## src/rtl/gray_decode_arbiter.sv

```systemverilog
// gray_decode_arbiter: round-robin arbiter that shares one 4-bit Gray-to-binary
// converter among NREQ requesters and returns results on a valid/ready port.
//
// Build option: define GRAY_ARB_FIXED_PRIO_EN for fixed priority, where the
// lowest-index request wins and ptr stays 0. Round-robin is the default.
//
// Ports:
//   clk, rst_n   clock, asynchronous active-low reset
//   req          per-requester request level (held until granted)
//   gray_bus     Gray word of requester i on bits [4i+3:4i]
//   gnt          one-hot single-cycle pulse when a requester's word is captured
//   busy         high whenever the FSM is not IDLE (decoded from state)
//   out_valid    out_bin/out_id hold a result
//   out_ready    consumer accepts the result
//   out_bin      binary value of the captured Gray word
//   out_id       index of the requester that supplied out_bin
module gray_decode_arbiter #(
    parameter  int unsigned NREQ = 4,
    localparam int unsigned IDW  = $clog2(NREQ)
) (
    input  logic              clk,
    input  logic              rst_n,
    input  logic [NREQ-1:0]   req,
    input  logic [4*NREQ-1:0] gray_bus,
    output logic [NREQ-1:0]   gnt,
    output logic              busy,
    output logic              out_valid,
    input  logic              out_ready,
    output logic [3:0]        out_bin,
    output logic [IDW-1:0]    out_id
);

    typedef enum logic [1:0] {
        IDLE    = 2'd0,
        CONVERT = 2'd1,
        HOLD    = 2'd2
    } state_t;

    state_t         state;
    logic [IDW-1:0] ptr;
    logic [IDW-1:0] id_q;
    logic [3:0]     gray_q;

    logic           win_valid;
    logic [IDW-1:0] win_idx;
    logic [3:0]     bin_c;
    logic [3:0]     gray_words [NREQ];

    // Unpack the flat Gray bus into one word per requester.
    for (genvar g = 0; g < int'(NREQ); g++) begin : g_unpack
        assign gray_words[g] = gray_bus[4*g +: 4];
    end

    // Winner: first set request scanning upward from ptr, wrapping at NREQ.
    // In the fixed-priority build ptr never leaves 0, so this is lowest-index.
    always_comb begin
        win_valid = 1'b0;
        win_idx   = '0;
        for (int unsigned i = 0; i < NREQ; i++) begin
            logic [IDW-1:0] cand;
            cand = IDW'((32'(ptr) + i) % NREQ);
            if (!win_valid && req[cand]) begin
                win_valid = 1'b1;
                win_idx   = cand;
            end
        end
    end

    // Shared Gray-to-binary converter: each binary bit is the XOR of all
    // Gray bits at or above it.
    assign bin_c = {gray_q[3], ^gray_q[3:2], ^gray_q[3:1], ^gray_q[3:0]};

    assign busy = (state != IDLE);

    // Arbitration / conversion / handshake FSM with registered outputs.
    always_ff @(posedge clk or negedge rst_n) begin
        if (!rst_n) begin
            state     <= IDLE;
            ptr       <= '0;
            id_q      <= '0;
            gray_q    <= '0;
            gnt       <= '0;
            out_valid <= 1'b0;
            out_bin   <= '0;
            out_id    <= '0;
        end else begin
            gnt <= '0;
            case (state)
                IDLE: begin
                    if (win_valid) begin
                        gray_q       <= gray_words[win_idx];
                        id_q         <= win_idx;
                        gnt[win_idx] <= 1'b1;
                        state        <= CONVERT;
                    end
                end
                CONVERT: begin
                    out_bin   <= bin_c;
                    out_id    <= id_q;
                    out_valid <= 1'b1;
                    state     <= HOLD;
                end
                HOLD: begin
                    if (out_ready) begin
                        out_valid <= 1'b0;
`ifdef GRAY_ARB_FIXED_PRIO_EN
                        ptr       <= '0;
`else
                        ptr       <= IDW'((32'(out_id) + 32'd1) % NREQ);
`endif
                        state     <= IDLE;
                    end
                end
                default: state <= IDLE;
            endcase
        end
    end

endmodule

```

## config.mk

```make
export PLATFORM = asap7
export DESIGN_NAME = gray_decode_arbiter
export DESIGN_NICKNAME = d
export VERILOG_FILES = /design/src/rtl/gray_decode_arbiter.sv
export SDC_FILE = /design/constraint.sdc
export NUM_CORES = 1
export LEC_CHECK = 0
export BUFFER_PORTS_ARGS = -buffer_cell BUFx2_ASAP7_75t_R
export CORE_MARGIN = 1.2
export CORE_UTILIZATION = 48
export CORNER = BC
export CTS_CLUSTER_DIAMETER = 25
export DETAILED_ROUTE_END_ITERATION = 6
export GPL_TIMING_DRIVEN = 0
export PLACE_DENSITY = 0.89
export REMOVE_ABC_BUFFERS = 1
export SLEW_MARGIN = 20
export SYNTH_ARGS = -nofsm -noshare
export SYNTH_HDL_FRONTEND = slang
export SYNTH_SLANG_ARGS = --single-unit
```

## constraint.sdc

```tcl
# times in ps, capacitances in fF
create_clock -name clk -period 170 [get_ports clk]
set_input_delay 8.5 -clock clk [delete_from_list [all_inputs] [get_ports clk]]
set_output_delay 8.5 -clock clk [all_outputs]
set_load 2 [all_outputs]
```

# Yosys cells after proc, flatten, opt, wreduce, memory -nomap -nowiden

Cells that the tools add are included.

Bits in read-only memories: 0
Input port bits: 23
Memories kept: 0
RAM bits: 0
Bits in registers: 21
Latch bits: 0
Word-level logic and storage cells: 69

Order comparisons: 7
Multipliers: 0
Mux-type cells: 28
Equality and inequality tests: 4
Shift-type cells: 0
Bitwise operators: 1
Reductions and logical operators: 17
Divide/modulo/power cells: 0
Add/sub/neg operators: 4

Operator list:

| operator            | number |
|---|---|
| $mux 4              | 4 |
| $lt 2x3->1 const B  | 5 |
| $mux 2              | 6 |
| $mux 1              | 10 |
| $bmux 1 s2          | 4 |
| $bmux 4 s2          | 1 |
| $reduce_and 2->1    | 4 |
| $pmux 2 s3          | 1 |
| $add 2x1->2 const B | 2 |
| $add 2x2->2 const B | 2 |
| $logic_and 1x1->1   | 4 |
| $ne 2x2->1 const B  | 2 |
| $reduce_bool 2->1   | 2 |
| $reduce_xor 4->1    | 1 |
| $ge 3x3->1 const B  | 1 |
| $logic_not 1->1     | 3 |
| $not 2->3           | 1 |
| $reduce_xor 3->1    | 1 |
| $demux 1 s2         | 1 |
| $eq 2x1->1 const B  | 1 |
| $eq 2x2->1 const B  | 1 |
| $ge 2x1->1 const B  | 1 |
| $logic_not 2->1     | 1 |
| $pmux 1 s2          | 1 |
| $reduce_xor 2->1    | 1 |

# Logic depth before layout (Yosys ltp)

Gate-level depths: netlist of the first run.

Word-level depth: 18
Gate-level depth with buffers: 6
Mapped depth without buffers: 6

# Least setup slack after synthesis of the first run

No wires, ideal clock.

Kind: reg-to-reg
From: reg ptr[0]
To: reg gray_q[1]
Clock period less this slack: 195.1 ps
Arrival: 180.3 ps
Slack: -25.1 ps
Cell stages (with the launch flop): 5
Data required time: 155.2 ps
Setup time: 14.8 ps
Cells stage by stage: DFFASRHQNx1 -> AOI221x1 -> OAI21x1 -> AO21x1 -> OA222x2

Longest elaborated chain between the ends: 16

RTL lines:

| element                                              | line | source |
|---|---|---|
| start, declared                                      | 40   | `logic [IDW-1:0] ptr;` |
| start signal, assigned                               | 109  | `ptr <= IDW'((32'(out_id) + 32'd1) % NREQ);` |
| branches (longest 16 deep; another with $add 2x1->2) | n/a  |  |
| end signal, assigned                                 | 91   | `gray_q <= gray_words[win_idx];` |
| end, declared                                        | 42   | `logic [3:0] gray_q;` |

Parallel ways; which one is timed is not known. The select of a mux whose other input is x is not followed.
A chain may end at the register's enable or synchronous reset.

# Worst setup path after layout of the first run

From: reg ptr[1]
To: reg gray_q[3]

Same word-level chain as after synthesis.

==> results of run 1 <==
-- cell families after synthesis --
logic type / Yosys count / synth area share
buf+inv: 25 / 0.0731
simple gates: 23 / 0.134
compound gates: 41 / 0.282
other cells: 1 / 0.00258
xor+xnor: 4 / 0.0379
flops: 21 / 0.470
-- routing by layer --
layer / GRT usage / vias up / part of all wire
M7: 0 / - / 0
M6: 0 / 0 / 0
M5: 0.0218 / 0 / 0.027
M4: 0.0282 / 10 / 0.11
M3: 0.128 / 66 / 0.50
M2: 0.124 / 708 / 0.36
M1: - / 525 / -
-- registers in the layout, indices dropped and copies added (netlist names) --
name,cells
id_q,2
ptr,2
out_id,2
gnt,4
out_bin,4
out_valid,1
state,2
gray_q,4
-- what timing repair did --
action / in CTS / in global routing
endpoints found under the setup margin: 7 / 6
setup buffers: 10 / 3
endpoints found under the hold margin: 22 / 2
pin swaps: 3 / 0
hold buffers: 4 / 2
-- stage by stage --
step / utilization / total power (uW) / hold slack, ps / TNS [ps] / cells
floorplan: - / 906 / -8.40 / -93.7 / 133
CTS: 0.691 / 1200 / 0.349 / -21.3 / 227
finish: 0.705 / 1230 / 1.30 / -30.0 / 232
detailed placement: 0.640 / 1020 / 18.4 / -191 / 209
global placement: 0.640 / 1010 / 17.8 / -167 / 209
global route: 0.705 / 1280 / 0.896 / -54.6 / 232
-- final timing paths --
check	start	endpoint	slack (ps)	cells past startpoint
worst max-delay path	ptr[1]	gray_q[3]	-10	7
min in group clk	gray_bus[1]	gray_q[1]	2	3
worst min-delay path	rst_n	ptr[1]	1	3
worst max register to register	ptr[1]	gray_q[3]	-10	7
max in group asynchronous	rst_n	gnt[2]	153	3
worst min register to register	id_q[1]	id_q[1]	40	1
-- area by class of cell --
type / instances / area, um2 / area share
clock buffers: 4 / 0.452 / 0.0192
inverters: 23 / 1.09 / 0.0465
multi-input cells: 68 / 7.70 / 0.327
flip-flops and latches: 21 / 7.96 / 0.339
well taps: 42 / 1.22 / 0.0521
tie cells: 21 / 0.919 / 0.0391
repair buffers: 53 / 4.17 / 0.177
-- Yosys cell counts (all sizes together) --
| library cell | n | share of area |
|---|---|---|
| AND2 | 3 | 0.015 |
| AND3 | 2 | 0.010 |
| AND4 | 1 | 0.0060 |
| AO21 | 11 | 0.057 |
| AO222 | 2 | 0.021 |
| AO32 | 1 | 0.0069 |
| AOI21 | 2 | 0.014 |
| AOI221 | 2 | 0.024 |
| BUF | 2 | 0.0086 |
| DFFASRHQN | 21 | 0.47 |
| INV | 23 | 0.065 |
| NAND2 | 9 | 0.046 |
| NAND3 | 1 | 0.017 |
| NOR2 | 1 | 0.0052 |
| OA21 | 10 | 0.060 |
| OA211 | 8 | 0.055 |
| OA222 | 3 | 0.031 |
| OAI21 | 2 | 0.014 |
| OR2 | 3 | 0.017 |
| OR3 | 3 | 0.016 |
| TIEHI | 1 | 0.0026 |
| XNOR2 | 3 | 0.028 |
| XOR2 | 1 | 0.0095 |
-- where the power goes --
group	total [uW]	internal [uW]	switching, uW
combinational	738	408	330
clock	120	63.8	55.9
sequential	369	312	57.3
-- worst max-delay path: stages (launching register included) --
cell and delay (ps):
DFFASRHQNx1 55, INVx2 11, AOI221x1 13, BUFx6f 20, OAI21x1 12, BUFx3 16, AO21x1 14, OA222x2 24
==> results.ini, run 1 <==
[synth]
ys_types=27
syn_avg_cell_area_um2=0.147
ys_seq_area_frac=0.470
synth_area_um2=16.9
netlist_instances=115
ys.warnings.count=1
synth_seq_cells=21

[route]
initialDrtViolationCount=27
dr_wl_m4_um=37
wirelength_m2_um=119
wire_per_inst_um=1.42
vias=1309
drt_pass1_iterations=3
ant_nets=0
drcViolationCount=0
m3WireLength_um=164
routed_wl_um=330
vias_per_cell=5.64

[clock_network]
clock_latency_ps=34
cts-resized-gates=0
cts_tree=done
cts_num_sinks=21
root_buffer=BUFx2
cts_buffers=3
clkTransAtPathRegs_ps=25
cts_buffer_depth=2
ctsHtreeMaxLevel=1

[die]
die-area_um2=69.6
die_h_um=8.34
die_w_um=8.34
rows=21
core_area_um2=33.4
initial_core_util=0.508
io-pin-count=35

[placement]
hpwl_um=252
place_congestion=0.503
place_area_um2=21.4
io_buffers=34
pre_cts_ws_ps=-41.3

[global_routing]
grt_overflow=0
gr-usage-all-layers=0.0617
grt_max_degree=22
first_global_vias=1267
grt_pass1_wl_um=552

[setup_path]
crit_path_max_fanout=9
setup.worst_path.start_class=register
arrival_ps=202
worstSetupEndpointType=register
critPathKind=reg2reg
worstPathRequired_ps=192

[outcome]
status=finished with violations
violations=negative setup slack

[timing]
hold_viol=0
slew_headroom=0.796
fin_skew_ps=2.31
fin_crit_ps=180
setup_viol=4
drv_slew=0
max_freq_ghz=5.56
rsz0062_at_grt=yes
min_period_over_period=1.06
layout_setup_ws_ps=-9.88
worst_pin_slew_ps=65.4

[final_layout]
layout.nets=214
fill_cells=179
area_growth_pct=38.8
final_cell_mix=BUFx2, INVx1, DFFASRHQNx1, TIEHIx1
n_antenna_cell=0
stdcell_area_um2=23.5
drive_above_1_share=0.495
layout_commonest_cell=BUFx2

[power_and_ir_drop]
power.density_nw_per_um2=52100
leakage_uw=0.0113
peakVddDrop_uv=27900

[min_path]
hold_path_class=in2async

[job]
maxCapViolCount=0

Power figures use the tool's default switching activity.
==> inputs of run 2 (changes only) <==
--- a/config.mk
+++ b/config.mk
@@ -6,6 +6,7 @@
 export NUM_CORES = 1
 export LEC_CHECK = 0
 export BUFFER_PORTS_ARGS = -buffer_cell BUFx2_ASAP7_75t_R
+export CAP_MARGIN = 25
 export CORE_MARGIN = 1.2
 export CORE_UTILIZATION = 48
 export CORNER = BC
==> constraint.sdc (replaced) <==
# times in ps, capacitances in fF
create_clock -name clk -period 153 [get_ports clk]
set_input_delay 7.65 -clock clk [delete_from_list [all_inputs] [get_ports clk]]
set_output_delay 7.65 -clock clk [all_outputs]
set_load 2 [all_outputs]
==> run 2 against run 1 <==
  * The flow still finishes with violations (negative setup slack)
  * Worst setup slack lost 18 ps
  * Sequential share of layout area shrank 0.33 points
  * Via count fell by 0.23%
  * Final area is 0.99% higher
  * Flip-flop and latch count did not move
  * Total power is 13% higher
==> results.ini, run 2 (synthesized netlist as in run 1, its figures left out) <==
[outcome]
status=finished with violations
violations=negative setup slack

[clock_network]
cts_buffer_depth=2
ctsHtreeMaxLevel=1
clkTransAtPathRegs_ps=26
cts_tree=done
cts_num_sinks=21
clock_latency_ps=34
cts_buffers=3
root_buffer=BUFx2

[timing]
max_freq_ghz=5.52
slew_headroom=0.798
hold_viol=0
rsz0062_at_grt=yes
fin_crit_ps=181
fin_skew_ps=2.51
setup_viol=8
setup_tns_ps=-131
drv_slew=0
min_period_over_period=1.18
timing.hold.ws_ps=0.278
worst_pin_slew_ps=64.6
layout_setup_ws_ps=-28.2

[final_layout]
fill_cells=176
layout.nets=215
reg_top3=gnt: 4 flops, gray_q: 4 flops, out_bin: 4 flops
n_antenna_cell=0
drive_above_1_share=0.508
fin_cells=233
area_growth_pct=40.2
layout_commonest_cell=BUFx2
final_cell_mix=BUFx2, INVx1, DFFASRHQNx1, TIEHIx1, BUFx3

[setup_path]
cpMostUsedCell=OA222x2
r2r-start=ptr[1]
setup.worst_path.start_class=register
critPathSlowestCell=DFFASRHQNx1
crit_chain=INVx2, BUFx3, AOI21x1, OA222x2, OR2x2, OA222x2
cp-startpoint=ptr[1]
slowest_delay_ps=55
worstPathRequired_ps=175
ff2ff_setup_slack_ps=-28
critPathKind=reg2reg
crit_path_max_fanout=7
worstSetupEndpointType=register
r2r_end=gray_q[3]
arrival_ps=203
endpoint=gray_q[3]
rr_worst_depth=6

[job]
maxCapViolCount=0

[route]
vias=1306
routed_wl_um=332
wire_per_inst_um=1.42
vias_per_cell=5.61
ant_nets=0
drt_pass1_iterations=2
drcViolationCount=0
initialDrtViolationCount=29

[global_routing]
grt_pass1_wl_um=553
first_global_vias=1280
grt_max_degree=22
gr-usage-all-layers=0.0619
grt_overflow=0

[power_and_ir_drop]
power.total_uw=1390
clockPowerShare=0.096
seqPwrFrac=0.296
swShare=0.361
p_comb_frac=0.608
peakVddDrop_uv=31000
leakage_uw=0.0116
p_int_uw=886
p_switching_uw=501
power.density_nw_per_um2=58400

[die]
core_area_um2=33.4
die-area_um2=69.6
rows=21
die_w_um=8.34
die_h_um=8.34
initial_core_util=0.508
io-pin-count=35

[placement]
io_buffers=34
place_congestion=0.503
hpwl_um=252
pre_cts_ws_ps=-58.3
place_inst=209

[min_path]
hold_path_class=in2async

## run 2: cell types whose count changed in the layout (fill, tap and decap cells not counted), sizes merged
cell,delta
BUF,+1
## run 2: worst min path at each step
stage	from	to	slack, ps	cells after the start
final	rst_n	out_id[1]	0.3	3
after global routing	rst_n	out_id[1]	0.05	3
after CTS	gray_bus[1]	gray_q[1]	1	3
after detailed placement	rst_n	ptr[1]	18	1
after global placement	rst_n	ptr[0]	17	1
after floorplan	rst_n	gnt[0]	-9	0
## run 2: cell type report
cell class | count | area (um2) | area share
timing repair buffer | 54 | 4.33 | 0.182
tap | 42 | 1.22 | 0.0516
inverter | 23 | 1.09 | 0.0460
clock buffer | 4 | 0.452 | 0.0190
tie | 21 | 0.919 | 0.0387
sequential | 21 | 7.96 | 0.335
multi-input combinational | 68 | 7.77 | 0.327
## run 2: timing repair
action | in CTS | in global routing
resized for setup | 0 | 5
hold buffers | 6 | 0
setup buffers | 12 | 2
hold endpoints to repair | 24 | 0
pin swaps | 5 | 1
endpoints found under the setup margin | 16 | 12
## run 2: power by group through the flow
stage | combinational [uW] | sequential, uW | clock, uW
6_report | 843 | 410 | 133
5_1_grt | 885 | 416 | 140
4_1_cts | 811 | 409 | 134
3_5_place_dp | 695 | 440 | 0
3_3_place_gp | 681 | 437 | 0
2_1_floorplan | 578 | 429 | 0
## run 2: through the flow
| step | utilization | cell area [um2] |
|---|---|---|
| floorplan | - | 17.7 |
| global placement | 0.640 | 21.4 |
| detailed placement | 0.640 | 21.4 |
| CTS | 0.700 | 23.4 |
| global route | 0.712 | 23.8 |
| finish | 0.712 | 23.8 |
## run 2: worst max-delay path: cells and delay by family (launching register included)
family                 cells  cell delay, ps
buffers and inverters      2              24
DFF                        1              55
AOI/OAI and AO/OA          3              68
and+or+nand+nor            1              20
## run 2: layer usage
layer | part of all wire | up-vias | global-route usage | wire [um]
M6 | 0 | 0 | 0 | 0
M7 | 0 | - | 0 | 0
M5 | 0.027 | 0 | 0.0218 | 9
M3 | 0.50 | 65 | 0.130 | 167
M1 | - | 526 | - | -
M2 | 0.36 | 705 | 0.122 | 121
M4 | 0.099 | 10 | 0.0282 | 33
